==> src/rtl/Purple_Jade_pkg.sv <==
// Shared types and sizes for the reorder buffer and its writeback/commit interfaces.
package Purple_Jade_pkg;

   localparam int WORD_SIZE_P  = 16;
   localparam int NUM_PHYS_REG = 32;
   localparam int NUM_FLAGS    = 4;
   localparam int ROB_ENTRY    = 16;

   localparam int ROB_IW = $clog2(ROB_ENTRY);
   localparam int PREG_W = $clog2(NUM_PHYS_REG);

   // Occupancy value that means every entry is in use.
   localparam logic [ROB_IW:0] ROB_FULL_COUNT = (ROB_IW + 1)'(ROB_ENTRY);

   // Common data bus payload produced by a functional unit.
   typedef struct packed {
      logic                   valid;
      logic [PREG_W-1:0]      dest;
      logic [NUM_FLAGS-1:0]   flags;
      logic [WORD_SIZE_P-1:0] result;
   } cdb_t;

   // FU writeback: bus payload tagged with the ROB entry it completes.
   typedef struct packed {
      cdb_t              cdb;
      logic [ROB_IW-1:0] rob_dest;
   } rob_wb_t;

   // Architectural commit packet.
   typedef struct packed {
      cdb_t cdb;
      logic w_v;
   } reg_wb_t;

   localparam int ROB_WB_WIDTH = $bits(rob_wb_t);
   localparam int REG_WB_WIDTH = $bits(reg_wb_t);

   // One reorder-buffer slot.
   typedef struct packed {
      logic                   valid;
      logic                   done;
      logic                   w_v;
      logic [PREG_W-1:0]      dest;
      logic [NUM_FLAGS-1:0]   flags;
      logic [WORD_SIZE_P-1:0] result;
   } rob_entry_t;

endpackage

==> src/rtl/rob_wb_commit_port_decode.sv <==
// Unpacks one FU writeback port and turns its ROB tag into a one-hot entry enable.
module rob_wb_port_decode
   import Purple_Jade_pkg::*;
(
   input  logic [ROB_WB_WIDTH-1:0] wb_i,
   output logic [ROB_ENTRY-1:0]    we_o,
   output logic [WORD_SIZE_P-1:0]  result_o,
   output logic [NUM_FLAGS-1:0]    flags_o
);

   rob_wb_t wb;
   logic    unused_dest;

   assign wb       = rob_wb_t'(wb_i);
   assign result_o = wb.cdb.result;
   assign flags_o  = wb.cdb.flags;

   // The destination register comes from the ROB entry, not from the bus.
   assign unused_dest = ^wb.cdb.dest;

   // One-hot enable for the tagged entry, only while the bus carries a valid result.
   always_comb begin
      // NOTE: combinational logic uses blocking '=' with a default assigned first, so no latch is inferred.
      we_o = '0;
      if (wb.cdb.valid) begin
         we_o[wb.rob_dest] = 1'b1;
      end
   end

endmodule

==> src/rtl/rob_wb_commit.sv <==
// In-order reorder buffer: dispatch allocates at the tail, FU writebacks mark entries
// done, and done entries retire one per cycle from the head as a reg_wb_t packet.
module rob_wb_commit
   import Purple_Jade_pkg::*;
#(
   parameter int NUM_WB_PORTS = 2
) (
   input  logic                                 clk_i,
   input  logic                                 reset_i,
   input  logic                                 flush_i,
   input  logic                                 alloc_v_i,
   input  logic [PREG_W-1:0]                    alloc_dest_i,
   input  logic                                 alloc_w_v_i,
   output logic [ROB_IW-1:0]                    alloc_idx_o,
   output logic                                 full_o,
   output logic                                 empty_o,
   input  logic [NUM_WB_PORTS*ROB_WB_WIDTH-1:0] wb_i,
   output logic [REG_WB_WIDTH-1:0]              commit_o,
   output logic                                 commit_v_o,
   input  logic                                 commit_ready_i
);

   rob_entry_t        rob [ROB_ENTRY];
   logic [ROB_IW-1:0] head;
   logic [ROB_IW-1:0] tail;
   logic [ROB_IW:0]   count;

   logic                   alloc_fire;
   logic                   commit_fire;
   reg_wb_t                commit_pkt;

   logic [ROB_ENTRY-1:0]   port_we     [NUM_WB_PORTS];
   logic [WORD_SIZE_P-1:0] port_result [NUM_WB_PORTS];
   logic [NUM_FLAGS-1:0]   port_flags  [NUM_WB_PORTS];

   logic [ROB_ENTRY-1:0]   wb_hit;
   logic [WORD_SIZE_P-1:0] wb_result [ROB_ENTRY];
   logic [NUM_FLAGS-1:0]   wb_flags  [ROB_ENTRY];
   logic                   wb_collision;

   genvar gp;
   for (gp = 0; gp < NUM_WB_PORTS; gp++) begin : g_dec
      rob_wb_port_decode u_dec (
         .wb_i     (wb_i[gp*ROB_WB_WIDTH +: ROB_WB_WIDTH]),
         .we_o     (port_we[gp]),
         .result_o (port_result[gp]),
         .flags_o  (port_flags[gp])
      );
   end

   // Merge ports per entry; scanning high to low lets the lowest-numbered port win.
   always_comb begin
      wb_hit       = '0;
      wb_collision = 1'b0;
      for (int i = 0; i < ROB_ENTRY; i++) begin
         wb_result[i] = '0;
         wb_flags[i]  = '0;
         for (int p = NUM_WB_PORTS - 1; p >= 0; p--) begin
            if (port_we[p][i]) begin
               if (wb_hit[i] && rob[i].valid) begin
                  wb_collision = 1'b1;
               end
               wb_hit[i]    = 1'b1;
               wb_result[i] = port_result[p];
               wb_flags[i]  = port_flags[p];
            end
         end
      end
   end

   assign full_o      = (count == ROB_FULL_COUNT);
   assign empty_o     = (count == '0);
   assign alloc_idx_o = tail;
   assign commit_v_o  = rob[head].valid & rob[head].done;
   assign alloc_fire  = alloc_v_i && !full_o;
   assign commit_fire = commit_v_o && commit_ready_i;

   // Build the commit packet straight from the head slot so it holds while stalled.
   always_comb begin
      commit_pkt            = '0;
      commit_pkt.cdb.valid  = commit_v_o;
      commit_pkt.cdb.dest   = rob[head].dest;
      commit_pkt.cdb.flags  = rob[head].flags;
      commit_pkt.cdb.result = rob[head].result;
      commit_pkt.w_v        = commit_v_o & rob[head].w_v;
   end

   assign commit_o = commit_pkt;

   // Pointer, occupancy and slot updates; reset and flush both return to the empty state.
   always_ff @(posedge clk_i) begin
      // NOTE: all state is updated with non-blocking '<=' so every read sees the pre-edge value.
      if (!reset_i || flush_i) begin
         head  <= '0;
         tail  <= '0;
         count <= '0;
         // NOTE: the whole slot array is cleared, not just valid/done, so commit_o reads zero afterwards.
         for (int i = 0; i < ROB_ENTRY; i++) begin
            rob[i] <= '0;
         end
      end else begin
         for (int i = 0; i < ROB_ENTRY; i++) begin
            if (wb_hit[i] && rob[i].valid) begin
               rob[i].result <= wb_result[i];
               rob[i].flags  <= wb_flags[i];
               rob[i].done   <= 1'b1;
            end
         end
         if (alloc_fire) begin
            rob[tail].valid <= 1'b1;
            rob[tail].done  <= 1'b0;
            rob[tail].w_v   <= alloc_w_v_i;
            rob[tail].dest  <= alloc_dest_i;
            tail            <= tail + 1'b1;
         end
         if (commit_fire) begin
            rob[head].valid <= 1'b0;
            rob[head].done  <= 1'b0;
            head            <= head + 1'b1;
         end
         case ({alloc_fire, commit_fire})
            2'b10:   count <= count + 1'b1;
            2'b01:   count <= count - 1'b1;
            default: count <= count;
         endcase
      end
   end

   // Two ports completing the same live entry in one cycle is a protocol error.
   assert property (@(posedge clk_i) disable iff (!reset_i) !wb_collision);

endmodule

==> config.mk <==
export PLATFORM = asap7
export DESIGN_NAME = rob_wb_commit
export DESIGN_NICKNAME = d
export VERILOG_FILES = /design/src/rtl/Purple_Jade_pkg.sv /design/src/rtl/rob_wb_commit_port_decode.sv /design/src/rtl/rob_wb_commit.sv
export SDC_FILE = /design/constraint.sdc
export NUM_CORES = 1
export LEC_CHECK = 0
export BUFFER_PORTS_ARGS = -buffer_cell BUFx4_ASAP7_75t_R
export CAP_MARGIN = 20
export CORE_MARGIN = 1
export CORE_UTILIZATION = 40
export CORNER = TC
export CTS_CLUSTER_DIAMETER = 10
export DETAILED_ROUTE_END_ITERATION = 8
export SLEW_MARGIN = 20
export SYNTH_ARGS = -nofsm -noshare
export SYNTH_HDL_FRONTEND = slang
export SYNTH_SLANG_ARGS = --single-unit
export TNS_END_PERCENT = 100
==> constraint.sdc <==
# times in ps, capacitances in fF
create_clock -name clk_i -period 1320 [get_ports clk_i]
set_input_delay 396 -clock clk_i [delete_from_list [all_inputs] [get_ports clk_i]]
set_output_delay 396 -clock clk_i [all_outputs]
set_load 5 [all_outputs]
==> asap7_excerpts/config.mk <==
# From asap7/config.mk (excerpt)
# The design's config.mk overrides what is set with ?=.
export DONT_USE_CELLS          = *x1p*_ASAP7* *xp*_ASAP7*
export DONT_USE_CELLS          += SDF* ICG*
export IO_PLACER_H             ?= M4
export IO_PLACER_V             ?= M5
export PLACE_DENSITY ?= 0.60
export MIN_ROUTING_LAYER       ?= M2
export MIN_CLK_ROUTING_LAYER   ?= M4
export MAX_ROUTING_LAYER       ?= M7
==> asap7_excerpts/tech.lef <==
# From asap7/lef/asap7_tech_1x_201209.lef (excerpt)
LAYER M1
  TYPE ROUTING ;
  DIRECTION VERTICAL ;
  PITCH 0.036 ;
  WIDTH 0.018 ;
END M1
LAYER M2
  TYPE ROUTING ;
  DIRECTION HORIZONTAL ;
  WIDTH 0.018 ;
  PITCH 0.045 0.036 ;
END M2
LAYER M3
  TYPE ROUTING ;
  DIRECTION VERTICAL ;
  PITCH 0.036 ;
  WIDTH 0.018 ;
END M3
LAYER M4
  TYPE ROUTING ;
  DIRECTION HORIZONTAL ;
  PITCH 0.048 ;
  WIDTH 0.024 ;
END M4
LAYER M5
  TYPE ROUTING ;
  DIRECTION VERTICAL ;
  PITCH 0.048 ;
  WIDTH 0.024 ;
END M5
LAYER M6
  TYPE ROUTING ;
  DIRECTION HORIZONTAL ;
  PITCH 0.064 ;
  WIDTH 0.032 ;
END M6
LAYER M7
  TYPE ROUTING ;
  DIRECTION VERTICAL ;
  PITCH 0.064 ;
  WIDTH 0.032 ;
  TYPE ROUTING ;
  DIRECTION VERTICAL ;
END M7
# From asap7/lef/asap7sc7p5t_28_R_1x_220121a.lef (excerpt)
SITE asap7sc7p5t
  CLASS CORE ;
  SIZE 0.054 BY 0.270 ;
END asap7sc7p5t
==> asap7_excerpts/setRC.tcl <==
# From asap7/setRC.tcl (excerpt)
# Resistance in kohm and capacitance in fF, per um of wire. Final timing uses extracted values instead.
set_layer_rc -layer M2 -resistance 4.62311E-02 -capacitance 1.84542E-01
set_layer_rc -layer M3 -resistance 3.63251E-02 -capacitance 1.53955E-01
set_layer_rc -layer M4 -resistance 2.03083E-02 -capacitance 1.89434E-01
set_layer_rc -layer M5 -resistance 1.93005E-02 -capacitance 1.71593E-01
set_layer_rc -layer M6 -resistance 1.18619E-02 -capacitance 1.76146E-01
set_layer_rc -layer M7 -resistance 1.25311E-02 -capacitance 1.47030E-01
set_wire_rc -signal -resistance 3.23151E-02 -capacitance 1.73323E-01
set_wire_rc -clock -resistance 5.13971E-02 -capacitance 1.44549E-01
==> asap7_excerpts/cells.lib <==
/* An excerpt, not the whole library; the values are those that the flow read. It holds, for a
   selection of cell families, the type with the most instances after synthesis of run 1. It also
   covers part of the worst setup path after layout of run 1. Delay tables are given for some arcs
   of that path. Units and nominal conditions, the same in each file, are given once. Other cells,
   attributes and tables are omitted. */
/* asap7/lib/NLDM/asap7sc7p5t_AO_RVT_TT_nldm_211120.lib.gz */
library (asap7sc7p5t_AO_RVT_TT_nldm_211120) {
  delay_model : table_lookup;
  capacitive_load_unit (1,ff);
  leakage_power_unit : "1pW";
  time_unit : "1ps";
  voltage_unit : "1V";
  input_threshold_pct_fall : 50;
  input_threshold_pct_rise : 50;
  nom_temperature : 25;
  nom_voltage : 0.7;
  output_threshold_pct_fall : 50;
  output_threshold_pct_rise : 50;
  slew_lower_threshold_pct_fall : 10;
  slew_lower_threshold_pct_rise : 10;
  slew_upper_threshold_pct_fall : 90;
  slew_upper_threshold_pct_rise : 90;
  operating_conditions (PVT_0P7V_25C) {
    process : 1;
    temperature : 25;
    voltage : 0.7;
  }
  cell (AO21x1_ASAP7_75t_R) {
    area : 0.08748;
    leakage_power () {
      value : 121.333;
    }
    pin (Y) {
      direction : output;
      function : "(A1 * A2) + (B)";
    }
    pin (A1) {
      direction : input;
      capacitance : 0.556025;
    }
    pin (A2) {
      direction : input;
      capacitance : 0.57002;
    }
    pin (B) {
      direction : input;
      capacitance : 0.570737;
    }
  }
}
/* asap7/lib/NLDM/asap7sc7p5t_OA_RVT_TT_nldm_211120.lib.gz */
library (asap7sc7p5t_OA_RVT_TT_nldm_211120) {
  cell (OA211x2_ASAP7_75t_R) {
    area : 0.11664;
    leakage_power () {
      value : 158.446;
    }
    pin (Y) {
      direction : output;
      function : "(A1 * B * C) + (A2 * B * C)";
    }
    pin (A1) {
      direction : input;
      capacitance : 0.488092;
    }
    pin (A2) {
      direction : input;
      capacitance : 0.516908;
    }
    pin (B) {
      direction : input;
      capacitance : 0.393812;
    }
    pin (C) {
      direction : input;
      capacitance : 0.404454;
    }
  }
}
/* asap7/lib/NLDM/asap7sc7p5t_SEQ_RVT_TT_nldm_220123.lib */
library (asap7sc7p5t_SEQ_RVT_TT_nldm_220123) {
  lu_table_template (delay_template_7x7) {
    variable_1 : input_net_transition;
    variable_2 : total_output_net_capacitance;
  }
  cell (DFFHQNx1_ASAP7_75t_R) {
    area : 0.2916;
    leakage_power () {
      value : 229.737;
    }
    pin (QN) {
      direction : output;
      function : "IQN";
    }
    pin (CLK) {
      direction : input;
      capacitance : 0.474736;
    }
    pin (D) {
      direction : input;
      capacitance : 0.558822;
    }
    ff (IQN,IQNN) {
      clocked_on : "CLK";
      next_state : "!D";
    }
  }
  cell (DFFHQNx3_ASAP7_75t_R) {
    area : 0.32076;
    pin (QN) {
      direction : output;
      function : "IQN";
      timing () {
        related_pin : "CLK";
        timing_sense : non_unate;
        timing_type : rising_edge;
        cell_fall (delay_template_7x7) {
          index_1 ("5, 10, 20, 40, 80, 160, 320");
          index_2 ("1.44, 2.88, 5.76, 11.52, 23.04, 46.08, 92.16");
          values ( \
            "65.6319, 70.5697, 78.444, 90.3344, 107.964, 136.985, 189.177", \
            "67.3921, 72.3184, 80.1993, 92.085, 109.699, 138.738, 190.93", \
            "70.7172, 75.6469, 83.527, 95.4134, 113.024, 142.064, 194.257", \
            "76.4094, 81.3386, 89.2178, 101.099, 118.714, 147.756, 199.949", \
            "84.2538, 89.1599, 97.0258, 108.901, 126.564, 155.562, 207.782", \
            "94.5852, 99.5327, 107.415, 119.269, 136.922, 165.946, 218.141", \
            "108.38, 113.31, 121.181, 133.074, 150.678, 179.752, 231.911" \
          );
        }
      }
    }
    pin (CLK) {
      direction : input;
      capacitance : 0.475262;
    }
    pin (D) {
      direction : input;
      capacitance : 0.55868;
    }
    ff (IQN,IQNN) {
      clocked_on : "CLK";
      next_state : "!D";
    }
  }
}
/* asap7/lib/NLDM/asap7sc7p5t_SIMPLE_RVT_TT_nldm_211120.lib.gz */
library (asap7sc7p5t_SIMPLE_RVT_TT_nldm_211120) {
  lu_table_template (delay_template_7x7_x1) {
    variable_1 : input_net_transition;
    variable_2 : total_output_net_capacitance;
  }
  cell (AND3x1_ASAP7_75t_R) {
    area : 0.08748;
    leakage_power () {
      value : 100.76;
    }
    pin (Y) {
      direction : output;
      function : "(A * B * C)";
    }
    pin (A) {
      direction : input;
      capacitance : 0.589755;
    }
    pin (B) {
      direction : input;
      capacitance : 0.553015;
    }
    pin (C) {
      direction : input;
      capacitance : 0.55229;
    }
  }
  cell (NAND2x1_ASAP7_75t_R) {
    area : 0.08748;
    leakage_power () {
      value : 91.2355;
    }
    pin (Y) {
      direction : output;
      function : "(!A) + (!B)";
    }
    pin (A) {
      direction : input;
      capacitance : 0.990183;
    }
    pin (B) {
      direction : input;
      capacitance : 0.990331;
    }
  }
  cell (OR3x1_ASAP7_75t_R) {
    area : 0.08748;
    pin (Y) {
      direction : output;
      function : "(A) + (B) + (C)";
      timing () {
        related_pin : "C";
        timing_sense : positive_unate;
        timing_type : combinational;
        cell_fall (delay_template_7x7_x1) {
          index_1 ("5, 10, 20, 40, 80, 160, 320");
          index_2 ("0.72, 1.44, 2.88, 5.76, 11.52, 23.04, 46.08");
          values ( \
            "27.9606, 31.5357, 37.4773, 47.77, 66.8839, 104.335, 178.991", \
            "29.074, 32.6708, 38.621, 48.8835, 68.0187, 105.477, 180.134", \
            "31.1625, 34.7543, 40.6799, 50.9759, 70.111, 107.56, 182.219", \
            "34.8504, 38.4776, 44.4442, 54.7112, 73.8859, 111.315, 185.969", \
            "40.131, 43.9123, 50.0861, 60.5315, 79.814, 117.305, 191.944", \
            "47.9471, 51.9898, 58.5046, 69.3361, 88.8213, 126.511, 201.259", \
            "60.1479, 64.6324, 71.6151, 82.9485, 102.859, 140.383, 215.225" \
          );
        }
      }
    }
    pin (A) {
      direction : input;
      capacitance : 0.591509;
    }
    pin (B) {
      direction : input;
      capacitance : 0.553062;
    }
    pin (C) {
      direction : input;
      capacitance : 0.553348;
    }
  }
}
Use of the excerpt's cells after synthesis of run 1.
Cells by type: DFFHQNx1 (count 465, area of all instances 135.594 µm²); NAND2x1 (count 456, area of all instances 39.891 µm²); OA211x2 (count 442, area of all instances 51.555 µm²); AO21x1 (count 373, area of all instances 32.630 µm²); AND3x1 (count 359, area of all instances 31.405 µm²); OR3x1 (count 128, area of all instances 11.197 µm²); types not in the excerpt (30) (count 1067, area of all instances 85.920 µm²); total (count 3290, area of all instances 388.192 µm²).

Slew, load and delay along the final worst setup path of run 1. Loads are pin plus wire capacitance. Wire resistance can move a delay away from a plain table lookup.

Path type: reg-to-output. Clock arrival at the launching flip-flop: 108.9 ps.

Arc by arc: DFFHQNx3 (timing arc CLK->QN, edges rise->fall, input wire delay 0.0 ps, input slew 17.7 ps, fanout 51, load 46.95 fF, cell delay 130.6 ps); BUFx10 (timing arc A->Y, edges fall->fall, input wire delay 5.4 ps, input slew 147.4 ps, fanout 11, load 12.44 fF, cell delay 59.8 ps); BUFx24 (timing arc A->Y, edges fall->fall, input wire delay 3.4 ps, input slew 25.3 ps, fanout 86, load 79.82 fF, cell delay 33.5 ps); BUFx24 (timing arc A->Y, edges fall->fall, input wire delay 53.2 ps, input slew 168.3 ps, fanout 77, load 70.91 fF, cell delay 69.8 ps); OA211x2 (timing arc A2->Y, edges fall->fall, input wire delay 46.8 ps, input slew 151.4 ps, fanout 1, load 0.76 fF, cell delay 64.8 ps); OR3x1 (timing arc C->Y, edges fall->fall, input wire delay 0.1 ps, input slew 16.4 ps, fanout 1, load 2.73 fF, cell delay 39.0 ps); AND3x1 (timing arc B->Y, edges fall->fall, input wire delay 0.8 ps, input slew 28.6 ps, fanout 1, load 0.56 fF, cell delay 21.3 ps); OR2x2 (timing arc B->Y, edges fall->fall, input wire delay 0.0 ps, input slew 9.8 ps, fanout 1, load 0.96 fF, cell delay 22.9 ps); BUFx4 (timing arc A->Y, edges fall->fall, input wire delay 0.1 ps, input slew 9.4 ps, fanout 1, load 6.44 fF, cell delay 31.2 ps).

Arrival time: 693.5 ps. Required time: 924.0 ps. Path slack: 230.5 ps.

==> results.ini, run 1 <==
[status]
run_status = finished clean

[die]
core_area_um2 = 966
initial_utilization = 0.402
rows = 115
io_pins = 105
die_w_um = 33.2
dieArea_mm2 = 0.00110
die_height_um = 33.2

[drt]
detail-route-antenna-nets = 0
drtPass1Iterations = 5
wl_mm = 11.7
via_count = 31800
m2_length_mm = 4.15
m4_length_mm = 1.69
route.detailed.drc = 0
vias_per_cell = 9.33
routedWlPerCell_um = 3.42
route.m3.wl_mm = 5.60
drtIter0Drc = 984

[synthesis]
syn_area_um2 = 388
yosys.area.top_type = DFFHQNx1
synth.avg_cell_area_um2 = 0.118
synth-seq-cells = 465
synth_top_area_share = 0.349
yosysMostFrequentCell = DFFHQNx1
ys.warnings.count = 1
synth_nets = 3363
synth_commonest_cells = DFFHQNx1, NAND2x1, OA211x2
yosysUniqueCellTypes = 36
synthArstFlopShare = 0
synthCells = 3290
yosysSeqAreaShare = 0.349
synth_flop_cell = DFFHQNx1
synthTopCellsByArea = DFFHQNx1, OA211x2, NAND2x1

[clock_network]
cts_hold_buffers = 0
tritoncts = built
clockRootBuffer = BUFx8
postCtsResizedCells = 0
clkLatencyLatePin_ps = 110
cts_buffer_depth = 3
cts_sinks = 465
clk_pin_slew_ps = 18
cts_buffers = 31
cts_setup_buffers = 0
cts.htree.levels = 1

[pwr]
ir_drop_uv = 1150
clockPowerShare = 0.438
power_frac_seq = 0.488
power_density_mw_per_mm2 = 2130
total_power_mw = 0.857
intPower_mw = 0.642
p_leak_nw = 409
combPwrFrac = 0.074
p_switching_mw = 0.215
switching_share = 0.251

[timing]
clock.fmax_mhz = 918
setup_tns_ps = 0
max_slew_margin = 0.211
setup_viol = 0
finClkSkew_ps = 14.3
grt_setup_unrepaired = no
drv_slew = 0
finalHoldViolations = 0
fin_crit_ps = 1090
min_period_over_period = 0.825
worstMarginPinSlew_ps = 253

[placed_design]
dp_hpwl_mm = 6.52
gp_congestion = 0.570
io_buffers = 94

[worst_setup_path]
cp_data_arrival_time_ps = 694
required_ps = 924
startpoint_type = flip-flop
cp_common_cell = BUFx24
max_stage_delay_ps = 131
critPathMaxFanout = 86
cp_slowest_cell = DFFHQNx3
worstPathCellList = BUFx10, BUFx24, BUFx24, OA211x2, OR3x1, AND3x1, OR2x2, BUFx4
critical-path-top-delay-family = buffers and inverters
critical_path_buf_inv_count = 4
path_class = reg2out
cp-end-kind = primary output

[global_routing]
grt_pass1_vias = 27100
grt_max_degree = 231
grt_overflow = 0
grt.total_usage = 0.121
grt_pass1_wl_mm = 16.6

[layout]
drive_above_1_share = 0.255
syn_to_final_growth_pct = 3.52
antennaDiodeCount = 0
final_nets = 3175

[worst_hold_path]
hold_path_class = reg2reg
hold_start = rob[12][16]

[job]
drv_cap = 0

==> flip-flops by register name, indices dropped and copies added (netlist names), named ones only <==
| name | flops |
|---|---|
| rob | 448 |
| alloc_idx_o | 4 |
| count | 5 |
| head | 4 |
==> metrics by stage <==
step | setup WS (ps) | area, µm² | instances | hold slack [ps] | utilization
after floorplan | 627 | 388 | 3290 | 52.9 | -
after global placement | 405 | 384 | 3346 | 53.9 | 0.397
after detailed placement | 409 | 384 | 3346 | 54.2 | 0.397
after CTS | 280 | 398 | 3403 | 54.4 | 0.412
after global routing | 230 | 402 | 3414 | 55.1 | 0.416
final | 230 | 402 | 3414 | 54.5 | 0.416
==> final cells by class <==
class / instances / area [µm²]
Sequential cell: 465 / 136
Inverter: 295 / 13.0
Timing Repair Buffer: 131 / 16.1
Multi-Input combinational cell: 2178 / 214
Fill cell: 4683 / 564
Clock inverter: 14 / 2.70
Tap cell: 288 / 8.40
Clock buffer: 43 / 12.0
==> cell families (layout without fill, tap and decap cells) <==
logic type / after synthesis / in the layout / share of synthesized area
AOI/OAI and AO/OA: 1063 / 1063 / 0.296
and+or+nand+nor: 1110 / 1110 / 0.253
buffers and inverters: 647 / 483 / 0.0997
DFF: 465 / 465 / 0.349
adders and majority gates: 2 / 2 / 0.00105
xor gates and xnor gates: 3 / 3 / 0.00124
==> routing by layer <==
layer  global-route usage  up-vias  share of wire
M4                 0.0382      239           0.14
M6                      0        0              0
M3                  0.246     2843           0.48
M1                      -    11300              -
M5                 0.0184        2          0.021
M7                      0        -              0
M2                  0.286    17500           0.36
==> path summary, 6_finish.rpt <==
check	slack, ps	end	cells after the start
worst min register to register	54	rob[12][16]	1
worst max register to register	672	count[3]	14
worst min-delay path	54	rob[12][16]	1
worst max-delay path	230	commit_o[17]	8
==> power by group through the flow <==
stage               combinational, mW  sequential, mW  clock, mW
floorplan                      0.0472           0.433          0
global placement               0.0596           0.434          0
detailed placement             0.0605           0.434          0
CTS                            0.0605           0.419      0.376
global route                   0.0652           0.418      0.389
finish                         0.0633           0.419      0.375
==> worst reg2reg max path: cells and delay by family, from the launching register on <==
family	cells	stage delay (ps)
and+or+nand+nor	4	138
buffers and inverters	4	182
adders and majority gates	2	76
DFF	1	131
AOI/OAI and AO/OA	4	110
==> cells in the final DEF, fill, tap and decap left out, types with 25 or more instances in the layout <==
master	instances
DFFHQNx1	462
OA211x2	442
NAND2x1	456
AND3x1	359
AOI22x1	30
AND2x2	79
OA21x2	25
BUFx16f	29
OR2x2	33
AO32x1	143
OR3x1	128
INVx1	292
AO21x1	362
BUFx4	94
Power figures use the tool's default switching activity.
==> run 2, diff against run 1 <==
clock period = 1090 ps   (was 1320 ps; I/O delays follow)
==> run 2 against run 1 <==
  * Non-clock buffer count is 15 higher
  * Die area unchanged
  * Clock power up 19%
  * Largest cell class unchanged
  * Largest power group unchanged
==> results.ini, run 2 (synthesis gave the netlist of run 1 again) <==
[placed_design]
io_buffers = 94
dp_slack_ps = 272
dp_cells = 3359
dp_hpwl_mm = 6.66
gp_congestion = 0.570

[layout]
final_cells = 3430
final_cell_mix = DFFHQNx1, NAND2x1, OA211x2, AO21x1, AND3x1
final_nets = 3190
reg_top3 = rob (448), count (5)
layout.cells.most_common = DFFHQNx1
syn_to_final_growth_pct = 3.88
antennaDiodeCount = 0
largest_reg_flops = 448
top_register = rob
drive_above_1_share = 0.259

[drt]
route.detailed.drc = 0
vias_per_cell = 9.36
detail-route-antenna-nets = 0
via_count = 32100
routedWlPerCell_um = 3.44
drtPass1Iterations = 4
drtIter0Drc = 1018
wl_mm = 11.8

[worst_setup_path]
startpoint_type = flip-flop
required_ps = 763
cp-end-kind = primary output
path_class = reg2out
cp_data_arrival_time_ps = 620
critPathMaxFanout = 45

[clock_network]
cts_hold_buffers = 0
cts_buffer_depth = 3
cts_sinks = 465
tritoncts = built
cts.htree.levels = 1
postCtsResizedCells = 0
clk_pin_slew_ps = 19
clockRootBuffer = BUFx8
cts_buffers = 31
clkLatencyLatePin_ps = 110
cts_setup_buffers = 0

[timing]
min_period_over_period = 0.869
max_slew_margin = 0.0126
fin_crit_ps = 947
setup_viol = 0
worstMarginPinSlew_ps = 316
finClkSkew_ps = 13.5
setup_tns_ps = 0
setup_ws_ps = 143
finalHoldViolations = 0
clock.fmax_mhz = 1060
grt_setup_unrepaired = no
drv_slew = 0

[pwr]
p_leak_nw = 412
ir_drop_uv = 1610
power_density_mw_per_mm2 = 2560

[global_routing]
grt_pass1_vias = 27400
grt_pass1_wl_mm = 16.9
grt_max_degree = 229
grt_overflow = 0
grt.total_usage = 0.123

[die]
die_w_um = 33.2
core_area_um2 = 966
die_height_um = 33.2
io_pins = 105
dieArea_mm2 = 0.00110
rows = 115
initial_utilization = 0.402

[worst_hold_path]
hold_path_class = reg2reg

[job]
drv_cap = 0

[status]
run_status = finished clean

run 2: changes by cell type in the layout (fill, tap and decap cells not counted), sizes merged:
cell	delta
BUF	+14
CKINVDC	+1
INV	+1
run 2: critical path, cell delays in order (launching register included):
cell and delay, ps:
DFFHQNx3 118, INVx2 120, OA211x2 92, OA211x2 37, NOR2x1 26, AND2x2 36
OA21x2 26, BUFx4 29
run 2: final timing paths:
| kind | start | endpoint | slack (ps) | cells after the start |
|---|---|---|---|---|
| worst max register to register | flip-flop | count[3] | 396 | 13 |
| worst min-delay path | rob[12][15] | rob[12][15] | 54 | 1 |
| worst max-delay path | flip-flop | commit_o[0] | 143 | 7 |
| worst min register to register | rob[12][15] | rob[12][15] | 54 | 1 |
run 2: layout make-up:
type                    instances  area [µm²]
clock inverters                16        3.16
fillers                      4665         563
flip-flops and latches        465         136
well taps                     288        8.40
repair buffers                146        17.6
multi-input cells            2178         214
clock buffers                  42        11.5
inverters                     295        13.0
run 2: stage by stage:
stage	util	total power [mW]	area, µm²	hold WS (ps)
finish	0.418	1.03	403	54.4
global route	0.418	1.05	403	55.3
CTS	0.413	1.03	399	54.4
detailed placement	0.398	0.598	385	54.4
global placement	0.398	0.597	385	53.9
floorplan	-	0.582	388	52.9
run 2: power by group:
group / leakage [nW] / switching, mW / internal [mW]
combinational: 290 / 0.0483 / 0.0283
clock: 20.5 / 0.215 / 0.233
sequential: 102 / 0.000659 / 0.506
total: 412 / 0.264 / 0.767
run 2: metal layers:
metal	vias up	GRT usage	wire [µm]
M2	17900	0.290	4260
M6	0	0	0
M5	2	0.0152	188
M3	2700	0.253	5770
M4	193	0.0368	1600
M7	-	0	0
M1	11300	-	-
==> run 3, diff against run 2 <==
ABC_AREA = 1   (was not set)
==> run 3 against run 2 <==
  * Clock power is 4.9% lower
  * Critical endpoint is now commit_o[11]
  * Cell count is 6.4% lower
  * Count of clock-buffer cells in the layout decreased by 5
  * Sequential power is essentially flat
  * Largest cell class unchanged
  * Total power shrank 2.1%
==> results.ini, run 3 <==
[worst_setup_path]
cp_data_arrival_time_ps = 566
cp-end-kind = primary output
startpoint_type = flip-flop
critPathMaxFanout = 92
required_ps = 763
path_class = reg2out

[synthesis]
synth_nets = 3114
ys.warnings.count = 1
yosys.area.top_type = DFFHQNx1
synthCells = 3041
synth.avg_cell_area_um2 = 0.122
synth_commonest_cells = DFFHQNx1, AO21x1, INVx1
yosysUniqueCellTypes = 34
synth_flop_cell = DFFHQNx1
synthArstFlopShare = 0
synth_top_area_share = 0.367
yosysMostFrequentCell = DFFHQNx1
syn_area_um2 = 370
synth-seq-cells = 465
synthTopCellsByArea = DFFHQNx1, AO21x1, AO22x1
yosysSeqAreaShare = 0.367

[timing]
fin_crit_ps = 893
drv_slew = 0
finalHoldViolations = 0
finClkSkew_ps = 10.2
grt_setup_unrepaired = no
setup_viol = 0
min_period_over_period = 0.819
max_slew_margin = 0.254
setup_tns_ps = 0
clock.fmax_mhz = 1120
worstMarginPinSlew_ps = 239

[placed_design]
dp_hpwl_mm = 6.66
gp_congestion = 0.595
placed_area_um2 = 369
io_buffers = 94

[layout]
final_nets = 2978
antennaDiodeCount = 0
final_cell_mix = DFFHQNx1, AO21x1, INVx1, OA21x2, AO22x1
n_fill_cell = 4503
final_area_um2 = 383
layout.cells.most_common = DFFHQNx1
syn_to_final_growth_pct = 3.53
top_register = rob
largest_reg_flops = 448
postLayoutCoreUtil = 0.417
reg_top3 = rob (448), count (5)
drive_above_1_share = 0.179

[die]
dieArea_mm2 = 0.00105
io_pins = 105
die_height_um = 32.4
rows = 112
initial_utilization = 0.403
core_area_um2 = 918
die_w_um = 32.4

[worst_hold_path]
hold_path_class = reg2reg

[clock_network]
cts_setup_buffers = 0
clockRootBuffer = BUFx8
cts.htree.levels = 1
cts_buffers = 29
cts_sinks = 465
clk_pin_slew_ps = 18
cts_hold_buffers = 0
clkLatencyLatePin_ps = 103
cts_buffer_depth = 3
postCtsResizedCells = 0
tritoncts = built

[global_routing]
grt_max_degree = 93
busiest_layer = M2
grt_pass1_wl_mm = 15.2
grtUsagem2 = 0.274
grt_pass1_vias = 25300
gr-usage-m4 = 0.0282
grt.total_usage = 0.117
grt_use_m3 = 0.246
grt_overflow = 0

[drt]
route.detailed.drc = 0
drtIter0Drc = 675
vias_per_cell = 8.92
wl_mm = 10.5
routedWlPerCell_um = 3.28
via_count = 28600
drtPass1Iterations = 6
detail-route-antenna-nets = 0

[pwr]
ir_drop_uv = 1980
total_power_mw = 1.01
power_density_mw_per_mm2 = 2640
p_leak_nw = 358

[status]
run_status = finished clean

[job]
drv_cap = 0

[run 3: cell type report]
cell class / count / area, µm² / share of cell area
flip-flops and latches: 465 / 136 / 0.354
repair buffers: 126 / 12.7 / 0.0331
inverters: 426 / 18.8 / 0.0491
clock inverters: 17 / 3.06 / 0.00800
well taps: 281 / 8.19 / 0.0214
clock buffers: 37 / 10.6 / 0.0276
multi-input cells: 1857 / 194 / 0.506
[run 3: cell families after synthesis]
kind of cell | count (synthesis) | share of synthesized area
AOI/OAI and AO/OA | 1314 | 0.388
buffers and inverters | 719 | 0.109
and+or+nand+nor | 539 | 0.135
DFF | 465 | 0.367
xor gates and xnor gates | 2 | 0.000867
adders and majority gates | 2 | 0.00110
[run 3: report_power, final]
part | switching, mW | internal (mW)
Combinational | 0.0506 | 0.0263
Clock | 0.209 | 0.217
Sequential | 0.000552 | 0.505
Total | 0.260 | 0.748
[run 3: metal layers]
metal / wire [µm] / share of wire
M5: 208 / 0.020
M7: 0 / 0
M2: 3900 / 0.37
M6: 4 / 0.00038
M3: 5200 / 0.49
M4: 1220 / 0.12
[run 3: worst max-delay path: stages, from the launching register on]
cell and delay, ps:
DFFHQNx3 98, INVx6 54, BUFx6f 67, OA21x2 37, OA21x2 18, OR3x1 37
AO32x1 38, BUFx4 33
[run 3: per-stage QoR]
stage / hold WS, ps / std cells / worst slack, ps
6_report: 50.2 / 3209 / 197
5_1_grt: 51.2 / 3209 / 192
3_5_place_dp: 50.4 / 3155 / 296
3_3_place_gp: 49.9 / 3155 / 300
2_1_floorplan: 49.0 / 3041 / 469
4_1_cts: 50.3 / 3209 / 218
[run 3: final timing paths]
check         startpoint      endpoint  slack (ps)  depth (start not counted)
min          rob[11][23]   rob[11][23]          50                          1
max            flip-flop  commit_o[11]         197                          7
min reg2reg  rob[11][23]   rob[11][23]          50                          1
max reg2reg    flip-flop      count[3]         505                         15
